--- src/rtl/tile_sched_pkg.sv ---
// Shared types and constants for the tile scheduler: FSM state encoding,
// default watchdog limit and the tile-counter width helper.
package tile_sched_pkg;

    typedef enum logic [2:0] {
        IDLE,
        ISSUE,
        WAIT,
        NEXT,
        DONE
    } state_t;

    localparam int unsigned TIMEOUT_DEFAULT = 1024;

    // Counter must hold every value 0..max_tiles inclusive.
    function automatic int unsigned tile_width(input int unsigned max_tiles);
        return $clog2(max_tiles + 1);
    endfunction

endpackage

--- src/rtl/tile_scheduler_if.sv ---
// Host/control-unit bundle for tile_scheduler. master = job issuer plus
// control-unit side stimulus, slave = the scheduler itself.
interface tile_scheduler_if #(
    parameter int unsigned ADDR_W = 8,
    parameter int unsigned TILE_W = 5
);
    logic              start;
    logic [TILE_W-1:0] num_tiles;
    logic              abort;
    logic              cu_ready;
    logic              cu_enable;
    logic [ADDR_W-1:0] cu_base_addr;
    logic [TILE_W-1:0] tile_idx;
    logic              busy;
    logic              done;
    logic              error;

    modport master (
        output start, num_tiles, abort, cu_ready,
        input  cu_enable, cu_base_addr, tile_idx, busy, done, error
    );

    modport slave (
        input  start, num_tiles, abort, cu_ready,
        output cu_enable, cu_base_addr, tile_idx, busy, done, error
    );
endinterface

--- src/rtl/tile_watchdog.sv ---
// Cycle counter used to bound the time spent waiting on the control unit.
// expired_c rises on the TIMEOUT-th enabled cycle since the last clear.
module tile_watchdog
    import tile_sched_pkg::*;
#(
    parameter int unsigned TIMEOUT = TIMEOUT_DEFAULT
) (
    input  logic clk,
    input  logic reset,
    input  logic clear,
    input  logic enable,
    output logic expired_c
);
    localparam int unsigned CNT_W = $clog2(TIMEOUT + 1);

    logic [CNT_W-1:0] cnt_q;

    always_ff @(posedge clk) begin
        if (reset || clear) begin
            cnt_q <= '0;
        end else if (enable && !expired_c) begin
            cnt_q <= cnt_q + CNT_W'(1);
        end
    end

    assign expired_c = enable && (cnt_q == CNT_W'(TIMEOUT - 1));

endmodule

--- src/rtl/tile_scheduler.sv ---
// Tile-level sequencer in front of control_unit: one cu_enable per tile,
// stride the BRAM base between tiles, pulse done at the end.
// Optional WAIT watchdog enabled by `define TILE_SCHED_TIMEOUT_EN.
module tile_scheduler
    import tile_sched_pkg::*;
#(
    parameter int unsigned BRAM_DEPTH = 2,
    parameter int unsigned ADDR_W     = 8,
    parameter int unsigned MAX_TILES  = 16,
    parameter int unsigned TILE_W     = tile_width(MAX_TILES)
`ifdef TILE_SCHED_TIMEOUT_EN
    ,
    parameter int unsigned TIMEOUT    = TIMEOUT_DEFAULT
`endif
) (
    input logic             clk,
    input logic             reset,
    tile_scheduler_if.slave bus
);
    localparam logic [TILE_W-1:0] MAX_T  = TILE_W'(MAX_TILES);
    localparam logic [ADDR_W-1:0] STRIDE = ADDR_W'(BRAM_DEPTH);

    state_t            state_q, state_n;
    logic [TILE_W-1:0] count_q, count_n;
    logic [TILE_W-1:0] clamp_c;
    logic [TILE_W-1:0] tile_idx_n;
    logic [ADDR_W-1:0] base_n;
    logic              cu_enable_n, busy_n, done_n, error_n;
    logic              last_tile_c;

`ifdef TILE_SCHED_TIMEOUT_EN
    logic timeout_c;

    tile_watchdog #(
        .TIMEOUT (TIMEOUT)
    ) u_watchdog (
        .clk       (clk),
        .reset     (reset),
        .clear     (state_q != WAIT),
        .enable    (state_q == WAIT),
        .expired_c (timeout_c)
    );
`endif

    assign clamp_c     = (bus.num_tiles > MAX_T) ? MAX_T : bus.num_tiles;
    assign last_tile_c = (bus.tile_idx == count_q - TILE_W'(1));

    // Next state and next values of every registered output.
    always_comb begin
        state_n    = state_q;
        count_n    = count_q;
        tile_idx_n = bus.tile_idx;
        base_n     = bus.cu_base_addr;
        error_n    = bus.error;

        if (bus.abort && state_q != IDLE) begin
            state_n = IDLE;
        end else begin
            case (state_q)
                IDLE: begin
                    if (bus.start) begin
                        error_n = 1'b0;
                        if (clamp_c == '0) begin
                            state_n = DONE;
                        end else begin
                            count_n    = clamp_c;
                            tile_idx_n = '0;
                            base_n     = '0;
                            state_n    = ISSUE;
                        end
                    end
                end
                ISSUE: state_n = WAIT;
                WAIT: begin
                    if (bus.cu_ready) begin
                        state_n = last_tile_c ? DONE : NEXT;
                    end
`ifdef TILE_SCHED_TIMEOUT_EN
                    else if (timeout_c) begin
                        state_n = IDLE;
                        error_n = 1'b1;
                    end
`endif
                end
                NEXT: begin
                    tile_idx_n = bus.tile_idx + TILE_W'(1);
                    base_n     = bus.cu_base_addr + STRIDE;
                    state_n    = ISSUE;
                end
                DONE:    state_n = IDLE;
                default: state_n = IDLE;
            endcase
        end

        // Outputs are registered images of the state being entered.
        cu_enable_n = (state_n == ISSUE);
        busy_n      = (state_n != IDLE);
        done_n      = (state_n == DONE);
    end

    always_ff @(posedge clk) begin
        if (reset) begin
            state_q          <= IDLE;
            count_q          <= '0;
            bus.tile_idx     <= '0;
            bus.cu_base_addr <= '0;
            bus.cu_enable    <= 1'b0;
            bus.busy         <= 1'b0;
            bus.done         <= 1'b0;
            bus.error        <= 1'b0;
        end else begin
            state_q          <= state_n;
            count_q          <= count_n;
            bus.tile_idx     <= tile_idx_n;
            bus.cu_base_addr <= base_n;
            bus.cu_enable    <= cu_enable_n;
            bus.busy         <= busy_n;
            bus.done         <= done_n;
            bus.error        <= error_n;
        end
    end

endmodule
--- src/flat_wrapper.sv ---
// flat-port wrapper written by rule: the top's interface ports become plain ports
module tile_scheduler_flat import tile_sched_pkg::*;
#(
    parameter int unsigned BRAM_DEPTH = 2,
    parameter int unsigned ADDR_W     = 8,
    parameter int unsigned MAX_TILES  = 16,
    parameter int unsigned TILE_W     = tile_width(MAX_TILES)

)
  (clk, reset, bus_start, bus_num_tiles, bus_abort, bus_cu_ready, bus_cu_enable, bus_cu_base_addr, bus_tile_idx, bus_busy, bus_done, bus_error);
  tile_scheduler_if #(.ADDR_W(ADDR_W), .TILE_W(TILE_W)) bus_i ();
  input logic clk;
  input logic reset;
  input wire logic [$bits(bus_i.start)-1:0] bus_start;
  input wire logic [$bits(bus_i.num_tiles)-1:0] bus_num_tiles;
  input wire logic [$bits(bus_i.abort)-1:0] bus_abort;
  input wire logic [$bits(bus_i.cu_ready)-1:0] bus_cu_ready;
  output wire logic [$bits(bus_i.cu_enable)-1:0] bus_cu_enable;
  output wire logic [$bits(bus_i.cu_base_addr)-1:0] bus_cu_base_addr;
  output wire logic [$bits(bus_i.tile_idx)-1:0] bus_tile_idx;
  output wire logic [$bits(bus_i.busy)-1:0] bus_busy;
  output wire logic [$bits(bus_i.done)-1:0] bus_done;
  output wire logic [$bits(bus_i.error)-1:0] bus_error;
  assign bus_i.start = bus_start;
  assign bus_i.num_tiles = bus_num_tiles;
  assign bus_i.abort = bus_abort;
  assign bus_i.cu_ready = bus_cu_ready;
  assign bus_cu_enable = bus_i.cu_enable;
  assign bus_cu_base_addr = bus_i.cu_base_addr;
  assign bus_tile_idx = bus_i.tile_idx;
  assign bus_busy = bus_i.busy;
  assign bus_done = bus_i.done;
  assign bus_error = bus_i.error;
  tile_scheduler #(.BRAM_DEPTH(BRAM_DEPTH), .ADDR_W(ADDR_W), .MAX_TILES(MAX_TILES), .TILE_W(TILE_W)) u_core (.clk(clk), .reset(reset), .bus(bus_i));
endmodule
--- config.mk ---
export PLATFORM = asap7
export DESIGN_NAME = tile_scheduler_flat
export DESIGN_NICKNAME = d
export VERILOG_FILES = /design/src/rtl/tile_sched_pkg.sv /design/src/rtl/tile_scheduler_if.sv /design/src/rtl/tile_watchdog.sv /design/src/rtl/tile_scheduler.sv /design/src/flat_wrapper.sv
export SDC_FILE = /design/constraint.sdc
export NUM_CORES = 1
export LEC_CHECK = 0
export BUFFER_PORTS_ARGS = -buffer_cell BUFx2_ASAP7_75t_R
export CORE_AREA = 1.2 1.2 8.3 8.5
export CORNER = BC
export CTS_CLUSTER_DIAMETER = 20
export DETAILED_ROUTE_END_ITERATION = 12
export DIE_AREA = 0 0 9.5 9.7
export PLACE_DENSITY = 0.66
export SETUP_SLACK_MARGIN = 5.0
export SYNTH_ARGS = -nofsm -noshare
export SYNTH_HDL_FRONTEND = slang
export SYNTH_HIERARCHICAL = 1
export SYNTH_MINIMUM_KEEP_SIZE = 0
export SYNTH_SLANG_ARGS = --single-unit
--- constraint.sdc ---
# times in ps, capacitances in fF
create_clock -name clk -period 560 [get_ports clk]
set_clock_uncertainty 10 [all_clocks]
set_input_delay 84 -clock clk [delete_from_list [all_inputs] [get_ports clk]]
set_output_delay 84 -clock clk [all_outputs]
set_load 3 [all_outputs]
==> results.py, run 1 <==
metrics = {
    "outcome": {
        "status": "finished clean",
    },
    "drt": {
        "routed_wirelength_um": 340,
        "drt_pass1_iterations": 2,
        "vias": 1372,
        "drt-initial-drc-count": 12,
        "vias_per_cell": 5.72,
        "drcViolationCount": 0,
        "ant_nets": 0,
        "drt-wirelength-per-cell_um": 1.42,
    },
    "setup_path": {
        "cp_top_family": "flip-flops",
        "rrSetupSlack_ps": 341,
        "end_kind": "primary output",
        "crit_start": "u_core/bus.tile_idx[3]",
        "worstReg2RegEnd": "u_core/bus.cu_base_addr[3]",
        "rr_worst_depth": 6,
        "critPathMaxFanout": 6,
        "crit_buf_inv": 2,
        "path_cells": "INVx1 -> BUFx2",
        "cp_slowest_cell": "DFFHQNx1",
        "crit_type": "reg -> out",
        "slowest_delay_ps": 55,
        "startpoint_type": "flop",
        "r2r-start": "u_core/state_q[2]",
        "required_ps": 466,
        "critPathArrivalTime_ps": 132,
    },
    "global_routing": {
        "use_m3_pct": 8.83,
        "grt_remaining_overflow": 0,
        "grtUsageTotal_pct": 4.72,
        "top_usage_layer": "M2",
        "grt_pass1_vias": 1308,
        "gr-usage-m2_pct": 10.6,
        "grt_pass1_wl_um": 566,
        "grt_util_m4_pct": 1.43,
        "grt_max_degree": 15,
    },
    "timing": {
        "fmax_mhz": 4420,
        "fin_crit_ps": 226,
        "post-route-period-util_pct": 40.4,
        "finalSetupViolCount": 0,
        "holdWs_ps": 37.9,
        "drv_slew": 0,
        "rsz0062_at_grt": "no",
        "final.setup.tns_ps": 0,
        "tightest_slew_ps": 62.0,
        "hold_violations": 0,
        "maxSlewHeadroom_pct": 80.6,
    },
    "cells_and_area": {
        "area_delta_synth_final_pct": 16.4,
        "num_antenna_cells": 0,
        "drive_above_1_share_pct": 38.3,
        "final_nets": 199,
        "finalNonFillerCells": 240,
        "fin_area_um2": 22.3,
    },
    "floorplan": {
        "die_w_um": 9.50,
        "die_h_um": 9.70,
        "start_util_pct": 38.9,
        "io_pins": 27,
        "die-area_um2": 92.2,
        "rows": 26,
        "core_um2": 49.3,
    },
    "logic_synthesis": {
        "synth_top_area_share_pct": 33.5,
        "syn_inst": 165,
        "netlist-cell-type-count": 30,
        "syn-cell-area_um2": 19.2,
        "ys_top_cells_by_area": "DFFHQNx1 (33%), OA21x2 (11%), INVx1 (5.7%), AO21x1 (5.0%), OR3x1 (5.0%)",
        "seq_area_frac_synth_pct": 33.5,
        "syn_avg_cell_area_um2": 0.116,
        "synth_seq_cells": 22,
        "synth_area_leader_cell": "DFFHQNx1",
        "ys_warn_count": 33,
    },
    "place": {
        "dp_hpwl_um": 268,
        "portBuffers": 24,
        "gp_congestion": 0.488,
        "dp.cells": 236,
        "post_dp_cell_area_um2": 22.0,
    },
    "hold_path": {
        "whs_path_depth": 2,
        "min-delay-start": "u_core/bus.cu_base_addr[7]",
        "hp-class": "reg -> reg",
        "hold_end": "u_core/bus.cu_base_addr[7]",
    },
    "flow_run": {
        "maxCapViolations": 0,
    },
    "clocking": {
        "clock_latency_ps": 36,
        "cts_tree": "built",
        "cts_setup_buffers": 0,
        "clk_pin_slew_ps": 29,
        "clock-sinks": 22,
        "cts_resized": 0,
        "htreeDepth": 1,
        "cts_root_buffer": "BUFx2",
        "postCtsHoldBufs": 0,
        "numCtsBuffers": 3,
        "clk_path_buf_depth": 2,
    },
    "power": {
        "vdd_drop_max_v": 0.00102,
        "p_leak_nw": 14.1,
        "fin_total_pwr_mw": 0.127,
        "p_per_area_nw_per_um2": 5670,
    },
}
-- cell usage in the layout (no fill, tap or decap), drive strengths merged, types with 2 or more instances in the layout --
cell    netlist  layout
AOI21         8       8
DFFHQN       22      22
AND3          8       8
OA21         21      21
NOR2          9       9
OR4           5       5
AO21         11      11
NAND2        11      11
OR3          15      15
TIELO         1       2
OR2           2       2
OR5           2       2
BUF           6      28
OAI21         4       4
AND4          2       2
AND2          6       6
INV          27      27
-- where the power goes --
part / switching (mW) / total (mW) / internal, mW
clock: 0.0192 / 0.0308 / 0.0116
sequential: 0.00257 / 0.0652 / 0.0626
combinational: 0.0157 / 0.0305 / 0.0148
total: 0.0374 / 0.127 / 0.0891
-- metrics by stage --
stage	utilization [%]	setup slack (ps)
2_1_floorplan	-	323
3_3_place_gp	44.6	306
3_5_place_dp	44.6	306
4_1_cts	45.2	332
5_1_grt	45.2	325
6_report	45.2	334
-- flip-flops by register name (all words and copies together), names as in the netlist --
name / flops
u_core/count_q: 5
u_core/bus.busy: 1
u_core/bus.cu_base_addr: 7
u_core/bus.tile_idx: 5
u_core/bus.cu_enable: 1
u_core/state_q: 3
-- cell type report --
type,instances,area (um2)
fill,272,27.0
multi-input combinational,109,11.0
sequential,22,6.42
timing repair buffer,24,1.75
tap,52,1.52
inverter,27,1.21
clock buffer,4,0.335
tie,2,0.0875
-- worst reg2reg max path: cells and delay by family (launching register included) --
family	cells	stage delay, ps
AOI/OAI and AO/OA	2	31
buffers and inverters	1	14
DFF	1	54
and+or+nand+nor	3	103
-- worst max path at each step --
stage / to / cells after the start
6_report: bus_tile_idx[3] / 2
2_1_floorplan: u_core/bus.cu_base_addr[2] / 7
4_1_cts: bus_tile_idx[3] / 2
3_3_place_gp: u_core/bus.cu_base_addr[3] / 6
3_5_place_dp: u_core/bus.cu_base_addr[3] / 6
5_1_grt: bus_tile_idx[3] / 2
-- kinds of logic after synthesis --
group	count (synthesis)	share of synthesized area, %
xor+xnor	2	1.67
simple gates	61	30.7
other cells	1	0.228
flops	22	33.5
compound gates	46	24.9
buf+inv	33	8.98
-- layer usage --
| metal | routed length, um | part of all wire [%] |
|---|---|---|
| M7 | 0 | 0 |
| M6 | 0 | 0 |
| M3 | 158 | 46 |
| M5 | 18 | 5.3 |
| M2 | 144 | 42 |
| M4 | 19 | 5.6 |
-- cell usage after synthesis (all sizes together) --
| cell | instances |
|---|---|
| OR5 | 2 |
| OAI21 | 4 |
| OA211 | 1 |
| OR4 | 5 |
| OR2 | 2 |
| AND4 | 2 |
| AO21 | 11 |
| OA22 | 1 |
| BUF | 6 |
| XOR2 | 1 |
| NAND2 | 11 |
| NAND3 | 1 |
| DFFHQN | 22 |
| AOI21 | 8 |
| XNOR2 | 1 |
| AND3 | 8 |
| NOR2 | 9 |
| OA21 | 21 |
| TIELO | 1 |
| INV | 27 |
| AND2 | 6 |
| OR3 | 15 |
(Power assumes the default switching activity.)
==> inputs of run 2 (changes only) <==
--- a/config.mk
+++ b/config.mk
@@ -5,13 +5,14 @@
 export SDC_FILE = /design/constraint.sdc
 export NUM_CORES = 1
 export LEC_CHECK = 0
+export ABC_AREA = 1
 export BUFFER_PORTS_ARGS = -buffer_cell BUFx2_ASAP7_75t_R
-export CORE_AREA = 1.2 1.2 8.3 8.5
+export CORE_AREA = 1.2 1.2 8.9 9.1
 export CORNER = BC
 export CTS_CLUSTER_DIAMETER = 20
 export DETAILED_ROUTE_END_ITERATION = 12
-export DIE_AREA = 0 0 9.5 9.7
-export PLACE_DENSITY = 0.66
+export DIE_AREA = 0 0 10.1 10.3
+export PLACE_DENSITY = 0.68
 export SETUP_SLACK_MARGIN = 5.0
 export SYNTH_ARGS = -nofsm -noshare
 export SYNTH_HDL_FRONTEND = slang
==> constraint.sdc (replaced) <==
# times in ps, capacitances in fF
create_clock -name clk -period 183 [get_ports clk]
set_clock_uncertainty 10 [all_clocks]
set_input_delay 27.45 -clock clk [delete_from_list [all_inputs] [get_ports clk]]
set_output_delay 27.45 -clock clk [all_outputs]
set_load 3 [all_outputs]
==> results.py, run 2 <==
metrics = {
    "setup_path": {
        "end_kind": "flop",
        "startpoint_type": "flop",
        "critPathArrivalTime_ps": 212,
        "crit_type": "reg -> reg",
        "path_cells": "BUFx3 -> XOR2x2 -> NAND2x1 -> NAND2x1 -> OAI21x1 -> OAI21x1 -> NAND2x1 -> OAI21x1 -> NAND2x1",
        "cp_slowest_cell": "DFFHQNx2",
        "slowest_delay_ps": 58,
        "critPathMaxFanout": 6,
        "required_ps": 210,
        "worst_path_most_repeated_cell": "NAND2x1",
    },
    "clocking": {
        "clk_path_buf_depth": 2,
        "cts_tree": "built",
        "numCtsBuffers": 3,
        "clock-sinks": 22,
        "clk_pin_slew_ps": 31,
        "cts_root_buffer": "BUFx2",
        "htreeDepth": 1,
        "clock_latency_ps": 37,
    },
    "logic_synthesis": {
        "ys_top_cells_by_area": "DFFHQNx1 (28%), NOR2x1 (9.9%), NAND2x1 (9.1%), AOI21x1 (7.6%), INVx1 (6.5%)",
        "syn_inst": 203,
        "seq_area_frac_synth_pct": 28.0,
        "syn_avg_cell_area_um2": 0.113,
        "netlist-cell-type-count": 24,
        "dominantRegCellSynth": "DFFHQNx1",
        "async_flop_share_pct": 0,
        "yosysMostFrequentCell": "INVx1",
        "synth_area_leader_cell": "DFFHQNx1",
        "synth_top_area_share_pct": 28.0,
        "syn-cell-area_um2": 22.9,
        "ys_warn_count": 33,
        "synth_seq_cells": 22,
        "synth_common_cells": "INVx1 (34), NOR2x1 (26), NAND2x1 (24), DFFHQNx1 (22), AOI21x1 (15)",
    },
    "cells_and_area": {
        "drive_above_1_share_pct": 40.4,
        "num_antenna_cells": 0,
        "finalNonFillerCells": 311,
        "area_delta_synth_final_pct": 27.0,
        "regMostFlops": "u_core/bus.cu_base_addr",
        "largest_register_ffs": 7,
        "final_nets": 266,
        "final_common_cell": "INVx1",
        "reg.largest.list": "u_core/bus.cu_base_addr x7, u_core/bus.tile_idx x5, u_core/count_q x5",
        "fillers": 326,
        "layout_common_cells": "INVx1 (33), BUFx2 (31), BUFx3 (23), NOR2x1 (23), NAND2x1 (23)",
    },
    "power": {
        "power_frac_comb_pct": 47.0,
        "switching_share_pct": 39.0,
        "p_sw_mw": 0.237,
        "vdd_drop_max_v": 0.00477,
        "pwr-share-clk_pct": 14.5,
        "pwr-share-seq_pct": 38.5,
        "p_int_mw": 0.371,
        "p_per_area_nw_per_um2": 20900,
        "p_leak_nw": 19.2,
        "fin_total_pwr_mw": 0.608,
    },
    "drt": {
        "vias_per_cell": 5.32,
        "vias": 1654,
        "drt_pass1_iterations": 2,
        "ant_nets": 0,
        "routed_wirelength_um": 402,
        "drt-initial-drc-count": 36,
        "drt-wirelength-per-cell_um": 1.29,
        "drcViolationCount": 0,
    },
    "place": {
        "dp_hpwl_um": 333,
        "dp.cells": 296,
        "gp_congestion": 0.566,
        "dp_slack_ps": -1.42,
        "portBuffers": 24,
    },
    "flow_run": {
        "maxCapViolations": 0,
    },
    "floorplan": {
        "rows": 28,
        "die_w_um": 10.1,
        "die_h_um": 10.3,
        "io_pins": 27,
        "die-area_um2": 104,
        "start_util_pct": 39.9,
        "core_um2": 57.6,
    },
    "timing": {
        "hold_violations": 0,
        "rsz0062_at_grt": "yes",
        "holdWs_ps": 0.107,
        "finalSetupViolCount": 2,
        "fin_crit_ps": 185,
        "tightest_slew_ps": 42.9,
        "final.setup.tns_ps": -2.58,
        "maxSlewHeadroom_pct": 86.6,
        "timing.final.ws_setup_ps": -2.47,
        "post-route-period-util_pct": 101,
        "drv_slew": 0,
        "fmax_mhz": 5390,
    },
    "global_routing": {
        "grt_pass1_wl_um": 682,
        "grt_remaining_overflow": 0,
        "grtUsageTotal_pct": 5.01,
        "grt_max_degree": 14,
        "grt_pass1_vias": 1671,
    },
    "outcome": {
        "status": "finished, violations left",
        "violations": "setup timing",
    },
    "hold_path": {
        "hp-class": "in -> reg",
    },
}
[run 2: changes by cell type after synthesis, sizes merged, moves of 6 or more]
cell and delta:
NOR2 +17, NAND2 +16, OA21 -16, OR3 -15, INV +13, OAI21 +8, AOI21 +7, AND2 +6
[run 2: final timing paths]
path                                                  from                         end  slack (ps)  cells after the start
worst max-delay path                     u_core/count_q[1]             u_core/bus.busy          -2                      9
worst min-delay path                      bus_num_tiles[4]           u_core/count_q[4]         0.1                      3
worst max register to register           u_core/count_q[1]             u_core/bus.busy          -2                      9
worst min register to register  u_core/bus.cu_base_addr[5]  u_core/bus.cu_base_addr[5]          28                      1
[run 2: cell families after synthesis]
family	count (synthesis)	share of synthesized area (%)
compound gates	46	22.4
xor+xnor	6	4.19
buf+inv	50	12.7
flops	22	28.0
other cells	1	0.191
simple gates	78	32.5
[run 2: cell type report]
class,count,area (um2),area share [%]
multi-input combinational,130,13.8,47.4
sequential,22,6.44,22.1
timing repair buffer,57,4.93,16.9
inverter,40,1.94,6.65
tap,56,1.63,5.60
clock buffer,3,0.219,0.750
tie,2,0.0875,0.300
clock inverter,1,0.0729,0.250
[run 2: through the flow]
stage	utilization, %	instance area, um2
floorplan	-	23.1
global placement	47.9	27.6
detailed placement	47.9	27.6
CTS	49.7	28.6
global route	50.6	29.1
finish	50.6	29.1
[run 2: power groups by stage]
stage | clock network [mW] | registers [mW] | logic (mW)
floorplan | 0 | 0.238 | 0.213
CTS | 0.0892 | 0.234 | 0.280
detailed placement | 0 | 0.241 | 0.270
finish | 0.0882 | 0.234 | 0.286
global route | 0.0955 | 0.236 | 0.301
global placement | 0 | 0.241 | 0.269
[run 2: timing repair]
action	in CTS	in global routing
endpoints found under the setup margin	16	18
gates resized for setup	6	4
hold buffers	4	1
endpoints found under the hold margin	1	1
setup buffers	3	3
pin swaps	7	11
gates cloned	0	0
[run 2: worst max-delay path, delay by kind of cell, from the launching register on]
family | cells | cell delay [ps]
DFF | 1 | 58
AOI/OAI and AO/OA | 3 | 35
and+or+nand+nor | 4 | 37
xor gates and xnor gates | 1 | 26
buffers and inverters | 1 | 19
[run 2: metal layers]
| metal | routed length [um] | GRT usage [%] |
|---|---|---|
| M5 | 17 | 1.85 |
| M2 | 156 | 10.3 |
| M6 | 0 | 0 |
| M7 | 0 | 0 |
| M3 | 199 | 10.4 |
| M4 | 28 | 1.66 |
